$ cat src/rtl/sata_txarb_pkg.sv
// Shared SATA link-layer definitions for the transmit arbiter.
// Holds the transport TX word width, a few link primitive codes and the
// state encoding used by the transmit scheduler (sata_txarb).
package sata_txarb_pkg;

    // Transport-layer word width on the TX stream.
    localparam int DATA_W = 32;

    // Link primitive dwords (already in their 8b/10b-friendly K28.x form).
    localparam logic [DATA_W-1:0] SATA_PRIM_ALIGN = 32'h7B4A_4ABC;
    localparam logic [DATA_W-1:0] SATA_PRIM_SYNC  = 32'hB5B5_957C;
    localparam logic [DATA_W-1:0] SATA_PRIM_SOF   = 32'h3737_B57C;
    localparam logic [DATA_W-1:0] SATA_PRIM_EOF   = 32'hD5D5_B57C;

    // Transmit scheduler states.
    typedef enum logic [1:0] {
        ST_IDLE  = 2'd0,
        ST_SEND  = 2'd1,
        ST_DRAIN = 2'd2,
        ST_WAIT  = 2'd3
    } txarb_state_t;

endpackage

$ cat src/rtl/sata_txarb_rrpick.sv
// Two-way round-robin picker for the transmit arbiter.
// Ports:
//   i_clk, i_reset   clock, asynchronous active-high reset
//   i_req[1:0]       request vector {port1, port0}
//   i_update         load the pointer from the port just served
//   i_served_p1      1 when the served port was port 1, 0 for port 0
//   o_pick[1:0]      one-hot choice (combinational), 00 when no request
module satatx_rrpick
    import sata_txarb_pkg::*;
#(
    parameter int OPT_ROUND_ROBIN = 1
) (
    input  logic       i_clk,
    input  logic       i_reset,
    input  logic [1:0] i_req,
    input  logic       i_update,
    input  logic       i_served_p1,
    output logic [1:0] o_pick
);

    // Set when port 1 should win the next tie; after reset port 0 is favoured.
    logic favor_p1;

    always_ff @(posedge i_clk or posedge i_reset) begin
        if (i_reset)
            favor_p1 <= 1'b0;
        else if (i_update)
            favor_p1 <= ~i_served_p1;
    end

    always_comb begin
        o_pick = i_req;
        if (i_req == 2'b11)
            o_pick = ((OPT_ROUND_ROBIN != 0) && favor_p1) ? 2'b10 : 2'b01;
    end

endmodule

$ cat src/rtl/sata_txarb.sv
// Two-requester transmit scheduler in front of the link-layer TX stream.
// Whole FISes are granted to port 0 (command/register) or port 1 (data);
// the grant is held until the link reports success/failure, and that status
// is routed back to the owner. A WAIT timeout and a DRAIN state for FISes
// aborted mid-transfer keep requesters from hanging.
// Ports:
//   i_clk, i_reset              clock, asynchronous active-high reset
//   i_link_ready, i_link_error  link health / readiness
//   s0_* / s1_*                 requester streams plus success/failed pulses
//   m_*                         stream towards the link
//   i_success, i_failed         link status for the FIS in flight
//   o_grant                     one-hot owner, 00 in IDLE
//   o_busy                      scheduler not idle
//   o_timeout                   pulse when the WAIT timer expires
module sata_txarb
    import sata_txarb_pkg::*;
#(
    parameter int LGTIMEOUT       = 20,
    parameter int OPT_ROUND_ROBIN = 1
) (
    input  logic              i_clk,
    input  logic              i_reset,
    input  logic              i_link_ready,
    input  logic              i_link_error,

    input  logic              s0_valid,
    output logic              s0_ready,
    input  logic [DATA_W-1:0] s0_data,
    input  logic              s0_last,
    output logic              s0_success,
    output logic              s0_failed,

    input  logic              s1_valid,
    output logic              s1_ready,
    input  logic [DATA_W-1:0] s1_data,
    input  logic              s1_last,
    output logic              s1_success,
    output logic              s1_failed,

    output logic              m_valid,
    input  logic              m_ready,
    output logic [DATA_W-1:0] m_data,
    output logic              m_last,

    input  logic              i_success,
    input  logic              i_failed,

    output logic [1:0]        o_grant,
    output logic              o_busy,
    output logic              o_timeout
);

    txarb_state_t         state, next_state;
    logic [1:0]           grant_r;
    logic [LGTIMEOUT-1:0] timer;
    logic [1:0]           pick;

    logic g_valid, g_last;
    logic beat_last, drain_last, timer_full, abort;
    logic fail_pulse, succ_pulse, rr_update;

    // Granted-port stream fields; grant_r is one-hot or zero.
    assign g_valid    = grant_r[1] ? s1_valid : (grant_r[0] & s0_valid);
    assign g_last     = grant_r[1] ? s1_last  : s0_last;
    assign beat_last  = (state == ST_SEND)  && g_valid && m_ready && g_last;
    assign drain_last = (state == ST_DRAIN) && g_valid && g_last;
    assign timer_full = &timer;
    assign abort      = i_link_error || i_failed;
    assign rr_update  = (state != ST_IDLE) && (next_state == ST_IDLE);

    satatx_rrpick #(
        .OPT_ROUND_ROBIN (OPT_ROUND_ROBIN)
    ) u_rrpick (
        .i_clk       (i_clk),
        .i_reset     (i_reset),
        .i_req       ({s1_valid, s0_valid}),
        .i_update    (rr_update),
        .i_served_p1 (grant_r[1]),
        .o_pick      (pick)
    );

    // State register.
    always_ff @(posedge i_clk or posedge i_reset) begin
        if (i_reset)
            state <= ST_IDLE;
        else
            state <= next_state;
    end

    // Next-state logic.
    always_comb begin
        next_state = state;
        case (state)
            ST_IDLE:
                if (i_link_ready && (s0_valid || s1_valid))
                    next_state = ST_SEND;
            ST_SEND:
                // An abort on the final beat has nothing left to drain.
                if (abort)
                    next_state = beat_last ? ST_IDLE : ST_DRAIN;
                else if (beat_last)
                    next_state = ST_WAIT;
            ST_DRAIN:
                if (drain_last)
                    next_state = ST_IDLE;
            ST_WAIT:
                if (i_success || abort || timer_full)
                    next_state = ST_IDLE;
            default:
                next_state = ST_IDLE;
        endcase
    end

    // Grant latch and WAIT timer.
    always_ff @(posedge i_clk or posedge i_reset) begin
        if (i_reset) begin
            grant_r <= 2'b00;
            timer   <= '0;
        end else begin
            if (state == ST_IDLE && next_state == ST_SEND)
                grant_r <= pick;
            else if (next_state == ST_IDLE)
                grant_r <= 2'b00;

            if (state == ST_WAIT)
                timer <= timer + LGTIMEOUT'(1);
            else
                timer <= '0;
        end
    end

    // Outputs: stream muxing and status routing.
    always_comb begin
        fail_pulse = 1'b0;
        succ_pulse = 1'b0;
        o_timeout  = 1'b0;
        case (state)
            ST_SEND:  fail_pulse = abort && beat_last;
            ST_DRAIN: fail_pulse = drain_last;
            ST_WAIT: begin
                // Failure outranks a simultaneous success.
                fail_pulse = abort || timer_full;
                succ_pulse = i_success && !fail_pulse;
                o_timeout  = timer_full;
            end
            default: ;
        endcase

        s0_success = succ_pulse && grant_r[0];
        s0_failed  = fail_pulse && grant_r[0];
        s1_success = succ_pulse && grant_r[1];
        s1_failed  = fail_pulse && grant_r[1];

        m_valid  = (state == ST_SEND) && g_valid;
        m_data   = grant_r[1] ? s1_data : s0_data;
        m_last   = g_last;

        // DRAIN swallows the remainder of an aborted FIS.
        s0_ready = grant_r[0] && (((state == ST_SEND) && m_ready) || (state == ST_DRAIN));
        s1_ready = grant_r[1] && (((state == ST_SEND) && m_ready) || (state == ST_DRAIN));

        o_grant  = grant_r;
        o_busy   = (state != ST_IDLE);
    end

endmodule

$ cat config.mk
export PLATFORM = ihp-sg13g2
export DESIGN_NAME = sata_txarb
export DESIGN_NICKNAME = d
export VERILOG_FILES = /design/src/rtl/sata_txarb_pkg.sv /design/src/rtl/sata_txarb_rrpick.sv /design/src/rtl/sata_txarb.sv
export SDC_FILE = /design/constraint.sdc
export NUM_CORES = 1
export LEC_CHECK = 0
export ABC_CLOCK_PERIOD_IN_PS = 1500
export BUFFER_PORTS_ARGS = -buffer_cell sg13g2_buf_2
export CAP_MARGIN = 10
export CORE_MARGIN = 24
export CORE_UTILIZATION = 44
export CTS_BUF_LIST = sg13g2_buf_8
export CTS_CLUSTER_DIAMETER = 120
export DETAILED_ROUTE_END_ITERATION = 10
export GPL_TIMING_DRIVEN = 0
export PLACE_DENSITY = 0.87
export SLEW_MARGIN = 20
export SYNTH_ARGS = -nofsm -noshare
export SYNTH_HDL_FRONTEND = slang
export SYNTH_SLANG_ARGS = --single-unit
$ cat constraint.sdc
create_clock -name i_clk -period 1.5 [get_ports i_clk]
set_clock_uncertainty 0.1 [all_clocks]
set_input_delay 0.075 -clock i_clk [delete_from_list [all_inputs] [get_ports i_clk]]
set_output_delay 0.075 -clock i_clk [all_outputs]
set_load 0.05 [all_outputs]
# After elaboration in Yosys (flattened, before gate mapping)
# Cells that the tools add are included.
# word_totals
elab_cells	59
out_inout_bits	44
register_bits	25
input_bits	75
# op_classes
eq_ne	5
add_sub_neg	1
n_reduce_logical	29
mux	18
n_bitwise	2
# op_table
operator	count
$mux W32	1
$add A20 B1 Y20 const B	1
$mux W2	10
$mux W20	1
$reduce_and A20 Y1	1
$logic_and A1 B1 Y1	17
$pmux W2 S4	1
$eq A2 B2 Y1 const B	3
$logic_or A1 B1 Y1	6
$eq A2 B1 Y1 const B	2
$logic_not A2 Y1	2
$mux W1	4
$reduce_bool A2 Y1	2
$pmux W1 S3	1
$and A1 B1 Y1	1
$logic_not A1 Y1	1
$not A1 Y1	1

# Depth between registers and ports, before layout
# Gate-level depths: netlist of the first run.
# depth
word_depth	11
mapped_depth	6
mapped_depth_nobuf	6

# Modules after synthesis
# Synthesis of the first run repeated with hierarchy kept, for this count alone.
# hier_totals
cells_unflattened	194
hier_area_um2	3113.4
# by_module_without_submodules
mod	seq_area_each_um2	area_per_inst_um2	n_inst	cells_each
sata_txarb	1175.7	3010.0	1	186
satatx_rrpick	49.0	103.4	1	8

# Worst setup path before layout of the first run
# OpenSTA, ideal clock, no wires.
# synth_timing
kind	flip-flop to flip-flop
startpoint	register timer[0]
endpoint	register u_rrpick.favor_p1
t_arrival_ps	1132
t_required_ps	1278
stages_incl_launch_ff	7
slack_ps	146
n_path_buf	0
period_less_slack_ps	1354
setup_ps	122
cell_sequence	dfrbpq_1 -> nand4_1 -> nor4_2 -> or3_1 -> nand3_1 -> nor3_2 -> mux2_1
# synth_between
elab_chain_len	6
# synth_rtl
element	line	rtl
from (decl)	sata_txarb.sv:55	logic [LGTIMEOUT-1:0] timer;
from (signal assigned)	sata_txarb.sv:126	timer <= timer + LGTIMEOUT'(1);
$reduce_and A20 Y1	sata_txarb.sv:67	assign timer_full = &timer;
$logic_or A1 B1 Y1	sata_txarb.sv:107	if (i_success || abort || timer_full)
$mux W2	sata_txarb.sv:107	
$pmux W2 S4	sata_txarb.sv:93	case (state)
net next_state[0]	sata_txarb.sv:53	txarb_state_t state, next_state;
$logic_not A2 Y1	sata_txarb.sv:69	assign rr_update = (state != ST_IDLE) && (next_state == ST_IDLE);
$logic_and A1 B1 Y1	sata_txarb.sv:69	
to (signal assigned)	sata_txarb_rrpick.sv:28	favor_p1 <= ~i_served_p1;
to (decl)	sata_txarb_rrpick.sv:22	logic favor_p1;
# The timed path passes the listed nets, and every way through them passes these cells.
# A chain may end at the register's enable or synchronous reset.

# Worst setup path after layout of the first run
# layout_timing
startpoint	register timer[8]
endpoint	output port s0_failed
# layout_between
elab_chain_len	4
# layout_rtl
element	line	rtl
$reduce_and A20 Y1	sata_txarb.sv:67	
$logic_or A1 B1 Y1	sata_txarb.sv:142	fail_pulse = abort || timer_full;
$pmux W1 S3	sata_txarb.sv:137	case (state)
$logic_and A1 B1 Y1	sata_txarb.sv:150	s0_failed = fail_pulse && grant_r[0];
to (decl)	sata_txarb.sv:31	output logic s0_failed,
# Every way passes these cells.

==> results of run 1 <==
## power by group through the flow
| stage | combinational, µW | sequential, µW | clock (µW) |
|---|---|---|---|
| after CTS | 1430 | 1030 | 422 |
| final | 1460 | 1040 | 418 |
| after global routing | 1540 | 1040 | 448 |
| after global placement | 1380 | 1040 | 0 |
| after detailed placement | 1420 | 1040 | 0 |
| after floorplan | 1000 | 1040 | 0 |
## tightest hold or removal path, cell delays in order
cell,delay (ps)
buf_2,70
nand4_1,50
o21ai_1,40
## logic make-up after synthesis
kind of cell,after synthesis,share of synthesized area
simple gates,90,0.258
mux,34,0.199
flops,25,0.395
xor+xnor,19,0.0890
buf+inv,13,0.0269
compound gates,11,0.0322
## final timing paths
kind	end	slack (ps)	depth (start not counted)
worst max-delay path	s0_failed	80	7
worst min-delay path	o_grant[1]$_DFFE_PP0P_	30	3
worst max register to register	u_rrpick.favor_p1$_DFFE_PP0P_	90	7
worst min register to register	u_rrpick.favor_p1$_DFFE_PP0P_	230	1
max in group asynchronous	timer[17]$_DFF_PP0_	810	4
min in group asynchronous	timer[8]$_DFF_PP0_	160	3
## area by class of cell
class	instances	area, µm²
Inverter	6	32.7
Clock buffer	5	118
Timing Repair Buffer	139	1290
Fill cell	338	2090
Multi-Input combinational cell	154	1790
Sequential cell	25	1240
Clock inverter	3	16.3
Buffer	7	50.8
## registers in the layout, indices dropped and copies added, names as in the netlist
name and count:
o_grant 2, u_rrpick.favor_p1 1, state 2, timer 20
## stage by stage
stage | cells | hold slack, ps
after global placement | 310 | 148
after CTS | 331 | 25.5
after global routing | 339 | 45.4
after floorplan | 192 | 56.0
final | 339 | 28.3
after detailed placement | 320 | 150
## synthesized netlist by cell type, drive strengths merged
cell	count
o21ai	8
xnor2	7
a21oi	3
buf	7
nand4	9
mux2	34
dfrbpq	25
inv	6
xor2	12
and4	3
nand2b	5
nor4	1
or2	1
nor2b	1
nor3	3
nand3	12
nand2	17
and2	9
or3	2
nor2	27
## metal layers
layer,up-vias,share of wire
Metal5,-,0
Metal4,0,0.028
Metal3,38,0.48
Metal2,861,0.49
Metal1,976,-
## repair_timing
item,CTS,global route
hold endpoints to repair,1,0
setup buffers,2,8
setup endpoints to repair,27,30
gates resized for setup,3,19
pin swaps,2,7
hold buffers,1,0
==> metrics, run 1 <==
Final period util=0.950; DRT iter0 DRCs=between 100 and 150; CP cell instances=nand3_1 > nor4_2 > nand2b_1 > and2_1 > o21ai_1 > and2_1 > buf_8; GR Util All Layers=0.0714; HPWL after DPL=8.17 mm; Synth-to-Final Area Change=46.5%; area leader, netlist=dfrbpq_1; pin count of the biggest net entering global routing=9; number of synthesized register bits=25; CTS clock-pin slew for the worst setup and hold paths=30 ps; Vias=1,875; die height=between 100 and 150 µm; die area=~17,000 µm²; cell family with most CP delay=simple AND/OR/NAND/NOR gates; Reg2Reg Launch Point=timer[8]$_DFF_PP0_; ant diodes=0; # rows=21; CP Launch Type=flop; Post-Syn Area=around 3100 µm²; Critical Path End Type=primary output; post-route ant nets=0; critical path arrival=1250 ps; drt total wl=approximately 9.7 mm; Syn Area/Cell=~16 µm²; antenna violations before repair=0; switching pwr=1110 µW; kind of critical path=flop to primary output; clk sinks=25; H-tree depth=2; sequential share of power=0.356; logic gate share of total power=0.500; Core Box Area=roughly 6600 µm²; cell area after layout=4540 µm²; Final setup viols=0; Gate Count Post-Synth=192; DR WL/cell=28.6 µm; slew margin rel.=0.899; pre-CTS setup slack=-58.1 ps; grt ovf=0; fin. max-slew vios=0; Bufs on Longest Clock Path=2; Pleak=0.159 µW; CP startpoint=timer[8]$_DFF_PP0_; min-delay src=i_link_ready; Final Power=2910 µW; count of max-cap constraint violations=0; outcome=finished clean; Metal3 Wirelength=4.66 mm; Root Driver=buf_8; RSZ-0062 raised after global routing=true; TritonCTS buffer count=5; top cells by area, synth=dfrbpq_1, mux2_1, nor2_1; most frequent cells in the layout=buf_2, mux2_1, nor2_1; Cell variety after synth=21; I/O Buffers=118; nets=a little over 400; vias in the first global route=1,792; Tmin final=1420 ps; sum of routed wire segments on Metal2=4.75 mm; fraction of layout cells with a size suffix above 1=0.416; Metal4 wire len=roughly 270 µm; area post-placement=about 4200 µm²; CP max stage cell=dfrbpq_1; DRC viols=0; Buf/Inv on CP=1; Mapped Nets=approximately 270; post-synthesis sequential area ratio=0.395; data required time of the critical path=roughly 1300 ps; Max Freq=702 MHz; Initial Utilization=0.467; slowest stage delay, CP=220 ps; final hold vios=0; Most common cell on crit path=and2_1; gpl congestion=0.668; Yosys warning total=1; Avg Vias per Cell=roughly 5.5; pins over their fanout limit=0; setup ws final=75.1 ps; Yosys top cell area share=0.395; commonest non-fill, non-tap cell in the layout=buf_2; Core Util, Final=0.685; Hold Crit Class=input pin to flop; CTS tree=built; GR Layer Usage Metal4=0; DRT Pass-1 Iters=4; first-pass GRT wire length=13.6 mm; PwrDens=641 nW/µm²; Die Width=132 µm; setup TNS=0 ps; Metal3 usage=0.121; GRT Max-Usage Layer=Metal2; Ports=119; Worst Path Max Fanout=3; Clock Latency Late Sink=around 140 ps; maximum vdd drop=10.4 mV; Least-Margin Pin Slew=254 ps; clock share of power=0.144; Internal=1800 µW; grt Metal2 use=0.169; # Taps=0; Sw Share=0.382
Note: power is estimated with default switching activity, not from simulation.
==> run 2: changes to the inputs <==
RECOVER_POWER = 100   (was unset)
==> run 2 against run 1 <==
Effect of this change: clock-buffer cell count is the same; highest routed layer unchanged; largest power group unchanged; first-iteration DRC count shrank 8.3%; hold slack got worse by 0.95 ps; largest cell class unchanged; combinational power about the same.
==> metrics, run 2 (synthesized netlist as in run 1, its figures left out) <==
outcome=finished clean (unchanged); HPWL after DPL=8.17 mm (unchanged); Max Freq=699 MHz (was 702 MHz); pins over their fanout limit=0 (unchanged); gpl congestion=0.668 (unchanged); drt total wl=9.69 mm (about the same); antenna violations before repair=0 (unchanged); Initial Utilization=0.467 (unchanged); first-pass GRT wire length=13.6 mm (unchanged); nets=413 (unchanged); die height=132 µm (unchanged); clk sinks=25 (unchanged); RSZ-0062 raised after global routing=true (unchanged); DRT iter0 DRCs=100 (was 109); fraction of layout cells with a size suffix above 1=0.404 (was 0.416); Vias=1,869 (was 1,875); FF-to-FF setup slack=80 ps (was 90 ps); fin. max-slew vios=0 (unchanged); CP startpoint=timer[8]$_DFF_PP0_ (unchanged); hold path depth=3 (unchanged); GR Util All Layers=0.0714 (unchanged); slew margin rel.=0.899 (about the same); grt ovf=0 (unchanged); DR WL/cell=28.6 µm (about the same); Pleak=0.160 µW (was 0.159 µW); Hold Crit Class=input pin to flop (unchanged); Final setup viols=0 (unchanged); Bufs on Longest Clock Path=2 (unchanged); number of cells on the worst reg-to-reg path=7 (unchanged); Reg2Reg Launch Point=timer[8]$_DFF_PP0_ (unchanged); Least-Margin Pin Slew=254 ps (about the same); DRT Pass-1 Iters=4 (unchanged); most frequent cells in the layout=buf_2, mux2_1, nor2_1, buf_1, nand2_1 (was buf_2, mux2_1, nor2_1); vias in the first global route=1,792 (unchanged); CTS tree=built (unchanged); Avg Vias per Cell=5.51 (was 5.53); TritonCTS buffer count=5 (unchanged); crit path to=s0_failed (unchanged); pin count of the biggest net entering global routing=9 (unchanged); PwrDens=640 nW/µm² (was 641 nW/µm²); Largest register FFs=20 (unchanged); kind of critical path=flop to primary output (unchanged); Core Box Area=6630 µm² (unchanged); Synth-to-Final Area Change=46.3% (was 46.5%); ant diodes=0 (unchanged); Critical Path End Type=primary output (unchanged); critical path arrival=1250 ps (about the same); Root Driver=buf_8 (unchanged); maximum vdd drop=10.4 mV (about the same); H-tree depth=2 (unchanged); Reg with most FFs=timer (unchanged); DRC viols=0 (unchanged); Final period util=0.953 (was 0.950); # rows=21 (unchanged); post-route ant nets=0 (unchanged); final cell count without fillers=339 (unchanged); Post-Place Cells=320 (unchanged); Clock Latency Late Sink=140 ps (about the same); CP Launch Type=flop (unchanged); die area=17,400 µm² (unchanged); data required time of the critical path=1320 ps (about the same); setup TNS=0 ps (unchanged); count of max-cap constraint violations=0 (unchanged); final hold vios=0 (unchanged); # Taps=0 (unchanged); Die Width=132 µm (unchanged); Reg2Reg Capture Point=u_rrpick.favor_p1$_DFFE_PP0P_ (unchanged); commonest non-fill, non-tap cell in the layout=buf_2 (unchanged); CTS clock-pin slew for the worst setup and hold paths=30 ps (about the same); Worst Path Max Fanout=3 (unchanged); Tmin final=1430 ps (was 1420 ps); Ports=119 (unchanged); I/O Buffers=118 (unchanged)
run 2: cell count changes in the layout (fill, tap and decap cells not counted):
cell and change:
buf_1 +4, buf_2 -4
run 2: final cells by class:
| cell class | count | area (µm²) |
|---|---|---|
| fillers | 340 | 2100 |
| multi-input cells | 154 | 1790 |
| repair buffers | 139 | 1280 |
| flip-flops and latches | 25 | 1240 |
| clock buffers | 5 | 118 |
| plain buffers | 7 | 50.8 |
| inverters | 6 | 32.7 |
| clock inverters | 3 | 16.3 |
run 2: how the worst min path moves through the flow:
stage,startpoint,end,slack (ps)
after global placement,i_success,state[1]$_DFF_PP0_,150
final,i_link_ready,o_grant[1]$_DFFE_PP0P_,30
after CTS,i_link_ready,o_grant[1]$_DFFE_PP0P_,30
after detailed placement,i_success,state[1]$_DFF_PP0_,150
after global routing,i_link_ready,o_grant[1]$_DFFE_PP0P_,50
after floorplan,i_success,state[1]$_DFF_PP0_,60
run 2: stage by stage:
step           instance area [µm²]   util  setup slack (ps)  hold WS (ps)  power [µW]
2_1_floorplan                 3100      -               146          56.0        2040
3_3_place_gp                  4170  0.629             -13.5           148        2420
3_5_place_dp                  4240  0.640             -58.1           150        2460
4_1_cts                       4410  0.666              14.6          25.5        2890
5_1_grt                       4530  0.684             -71.9          45.4        3020
6_report                      4530  0.684              70.4          27.4        2900
run 2: where the power goes:
| part | switching, µW | total (µW) | internal [µW] |
|---|---|---|---|
| combinational | 896 | 1450 | 551 |
| sequential | 50.1 | 1040 | 986 |
| clock | 166 | 418 | 252 |
run 2: layer usage:
| metal | track usage | vias to the layer above | wire (µm) |
|---|---|---|---|
| Metal5 | 0 | - | 0 |
| Metal1 | - | 975 | - |
| Metal4 | 0 | 0 | 208 |
| Metal2 | 0.169 | 859 | 4820 |
| Metal3 | 0.121 | 35 | 4670 |
run 2: repair_timing:
action / in CTS / in global routing
setup endpoints to repair: 27 / 30
setup buffers: 2 / 8
hold endpoints to repair: 1 / 0
gates cloned: 0 / 0
hold buffers: 1 / 0
pin swaps: 2 / 7
resized for setup: 3 / 19
run 2: worst max-delay path, stage by stage, from the launching register on:
cell,delay (ps)
dfrbpq_1,220
nand3_1,150
nor4_2,200
nand2b_1,80
and2_1,100
o21ai_1,130
and2_1,140
buf_8,100
==> run 3: changes to the inputs <==
ABC_AREA = 1   (was unset)
GPL_ROUTABILITY_DRIVEN = 0   (was unset)
MAX_ROUTING_LAYER = Metal4   (was unset)
PLACE_DENSITY = 0.88   (was 0.87)
==> run 3 against run 2 <==
Effect of this change: the flow now finishes with violations (setup timing); fmax is 30% lower; sequential share of layout area is 1.2 points lower; combinational power shrank 19%; via count grew 10%; die area shrank 3.3%; register-to-register slack worse by 540 ps; highest routed layer unchanged; flip-flop and latch count did not move; largest power group unchanged; synthesized cell count rose by 3.1%; sequential power barely moved; clock-buffer cell count did not move; total power shrank 9.9%; setup slack lost 620 ps.
==> metrics, run 3 <==
Hold Crit Class=input pin to flop (unchanged); CTS tree=built (unchanged); Primary FF master, synth=dfrbpq_1 (unchanged); Post-Syn Area=2940 µm² (was 3100 µm²); grt ovf=0 (unchanged); multi-input logic area=1590 µm² (was 1790 µm²); Fillers=262 (was 340); Core Box Area=6170 µm² (was 6630 µm²); Critical Path End Type=primary output (unchanged); HPWL after DPL=8.03 mm (was 8.17 mm); Max Freq=489 MHz (was 699 MHz); # rows=20 (was 21); H-tree depth=2 (unchanged); area post-placement=4110 µm² (was 4240 µm²); critical path arrival=1870 ps (was 1250 ps); PwrDens=556 nW/µm² (was 640 nW/µm²); sequential share of power=0.389 (was 0.357); GR Util All Layers=0.121 (was 0.0714); DRT Pass-1 Iters=4 (unchanged); failing checks=setup timing; Gate Count Post-Synth=198 (was 192); most frequent cells in the layout=buf_2, buf_1, mux2_1 (was buf_2, mux2_1, nor2_1, buf_1, nand2_1); post-route ant nets=0 (unchanged); pin count of the biggest net entering global routing=9 (unchanged); slowest stage delay, CP=210 ps (was 220 ps); Synth-to-Final Area Change=60.0% (was 46.3%); fin. max-slew vios=0 (unchanged); Bufs on Longest Clock Path=2 (unchanged); Clock Latency Late Sink=150 ps (was 140 ps); most frequent cell after synthesis=nor2_1 (was mux2_1); data required time of the critical path=1320 ps (about the same); top cells by area, synth=dfrbpq_1, mux2_1, nor2_1 (unchanged); I/O Buffers=118 (unchanged); antenna violations before repair=0 (unchanged); first-pass GRT wire length=16.3 mm (was 13.6 mm); # Taps=0 (unchanged); Buf/Inv on CP=4 (was 1); Die Width=130 µm (was 132 µm); area leader, netlist=dfrbpq_1 (unchanged); fraction of layout cells with a size suffix above 1=0.430 (was 0.404); Worst Path Max Fanout=3 (unchanged); cts hold-fix bufs=0 (was 1); die area=16,800 µm² (was 17,400 µm²); DR WL/cell=29.7 µm (was 28.6 µm); Initial Utilization=0.476 (was 0.467); vias in the first global route=2,213 (was 1,792); FF+latch area=1230 µm² (was 1240 µm²); Pleak=0.132 µW (was 0.160 µW); switching pwr=951 µW (was 1110 µW); Final setup viols=16 (was 0); WHS=94.5 ps (was 27.4 ps); commonest non-fill, non-tap cell in the layout=buf_2 (unchanged); Final Power=2610 µW (was 2900 µW); Vias=2,057 (was 1,869); Sw Share=0.364 (was 0.383); nets=444 (was 413); final hold vios=0 (unchanged); Least-Margin Pin Slew=257 ps (was 254 ps); CP cell instances=inv_8 > nor3_2 > nand4_1 > buf_2 > nor3_2 > nand4_1 > nor3_2 > nand3_1 > nor3_2 > nand3_1 > buf_4 > nor2_2 > nor4_2 > nor2_2 > buf_8 (was nand3_1 > nor4_2 > nand2b_1 > and2_1 > o21ai_1 > and2_1 > buf_8); ant diodes=0 (unchanged); TritonCTS buffer count=5 (unchanged); Tmin final=2050 ps (was 1430 ps); drt total wl=11.0 mm (was 9.69 mm); FF-to-FF setup slack=-460 ps (was 80 ps); number of synthesized register bits=25 (unchanged); Avg Vias per Cell=5.56 (was 5.51); Ports=119 (unchanged); Final period util=1.36 (was 0.953); Largest register FFs=20 (unchanged); slew margin rel.=0.897 (was 0.899); Syn Area/Cell=14.8 µm² (was 16.1 µm²); cell area after layout=4700 µm² (was 4530 µm²); CP max stage cell=dfrbpq_2 (was dfrbpq_1); post-synthesis sequential area ratio=0.417 (was 0.395); Cell variety after synth=20 (was 21); die height=130 µm (was 132 µm); Mapped Nets=273 (was 267); Yosys warning total=1 (unchanged); setup ws final=-545 ps (was 70.4 ps); count of max-cap constraint violations=0 (unchanged); outcome=complete, but fails checks (was finished clean); top cells by count, synth=nor2_1, mux2_1, inv_1 (was mux2_1, nor2_1, dfrbpq_1); pins over their fanout limit=0 (unchanged); clk sinks=25 (unchanged); CP Launch Type=flop (unchanged); Internal=1660 µW (was 1790 µW); Root Driver=buf_8 (unchanged); RSZ-0062 raised after global routing=true (unchanged); DRT iter0 DRCs=85 (was 100); Yosys top cell area share=0.417 (was 0.395); kind of critical path=flop to primary output (unchanged); Most common cell on crit path=nor3_2 (was and2_1); clock share of power=0.162 (was 0.144); maximum vdd drop=5.72 mV (was 10.4 mV); DRC viols=0 (unchanged); logic gate share of total power=0.449 (was 0.499); cell family with most CP delay=simple AND/OR/NAND/NOR gates (unchanged); CTS clock-pin slew for the worst setup and hold paths=30 ps (about the same); Reg with most FFs=timer (unchanged)
[run 3: changes by cell type in the layout (fill, tap and decap cells not counted), sizes merged, moves of 4 or more]
cell,change
a21oi,+5
and2,-8
buf,+26
inv,+23
nand2b,-4
nand3,-5
nand4,-5
nor2,+9
nor3,+19
o21ai,-6
xnor2,-7
xor2,-12
[run 3: logic make-up (layout without fill, tap and decap cells)]
| group | Yosys count | in the layout | share of synthesized area |
|---|---|---|---|
| DFF | 25 | 25 | 0.417 |
| AOI/OAI and AO/OA | 10 | 10 | 0.0309 |
| and+or+nand+nor | 94 | 94 | 0.271 |
| buffers and inverters | 36 | 208 | 0.0778 |
| muxes | 33 | 33 | 0.204 |
[run 3: routing by layer]
layer / vias to the layer above / routed length, µm / track usage
Metal1: 1013 / - / -
Metal2: 954 / 6820 / 0.262
Metal3: 90 / 3510 / 0.101
Metal4: 0 / 668 / 0.00661
Metal5: - / 0 / -
[run 3: final timing paths]
check | startpoint | end | depth (start not counted)
setup / recovery | timer[2]$_DFF_PP0_ | s0_failed | 15
hold / removal | s0_valid | o_grant[1]$_DFFE_PP0P_ | 4
setup reg to reg | timer[2]$_DFF_PP0_ | u_rrpick.favor_p1$_DFFE_PP0P_ | 16
hold reg to reg | timer[19]$_DFF_PP0_ | timer[19]$_DFF_PP0_ | 2
max in group asynchronous | i_reset | timer[6]$_DFF_PP0_ | 4
min in group asynchronous | i_reset | timer[18]$_DFF_PP0_ | 3
[run 3: area by class of cell]
cell class	count	share of cell area
Multi-Input combinational cell	137	0.339
Timing Repair Buffer	164	0.320
Sequential cell	25	0.262
Inverter	29	0.0382
Clock buffer	5	0.0251
Buffer	7	0.0123
Clock inverter	3	0.00347
[run 3: tightest hold or removal path, cell delays in order]
cell     delay, ps
buf_2           60
a21oi_1         70
nand2_1         40
nand2_1         50
[run 3: stage by stage]
| stage | worst slack (ps) | setup TNS, ps | instances | utilization |
|---|---|---|---|---|
| 2_1_floorplan | -653 | -4870 | 198 | - |
| 3_3_place_gp | -803 | -8150 | 316 | 0.655 |
| 3_5_place_dp | -887 | -9240 | 325 | 0.666 |
| 4_1_cts | -579 | -10450 | 406 | 0.794 |
| 5_1_grt | -627 | -6730 | 370 | 0.762 |
| 6_report | -545 | -5400 | 370 | 0.762 |
[run 3: power groups by stage]
| stage | Sequential (µW) | Combinational, µW | Clock [µW] |
|---|---|---|---|
| final | 1020 | 1170 | 422 |
| after detailed placement | 1020 | 1150 | 0 |
| after floorplan | 1040 | 788 | 0 |
| after global placement | 1020 | 1110 | 0 |
| after CTS | 1020 | 1160 | 418 |
| after global routing | 1020 | 1240 | 443 |
[run 3: repair_timing]
item,CTS,global route
resized for setup,26,22
endpoints found under the setup margin,16,26
setup buffers,82,18
hold endpoints to repair,0,0
pin swaps,18,15
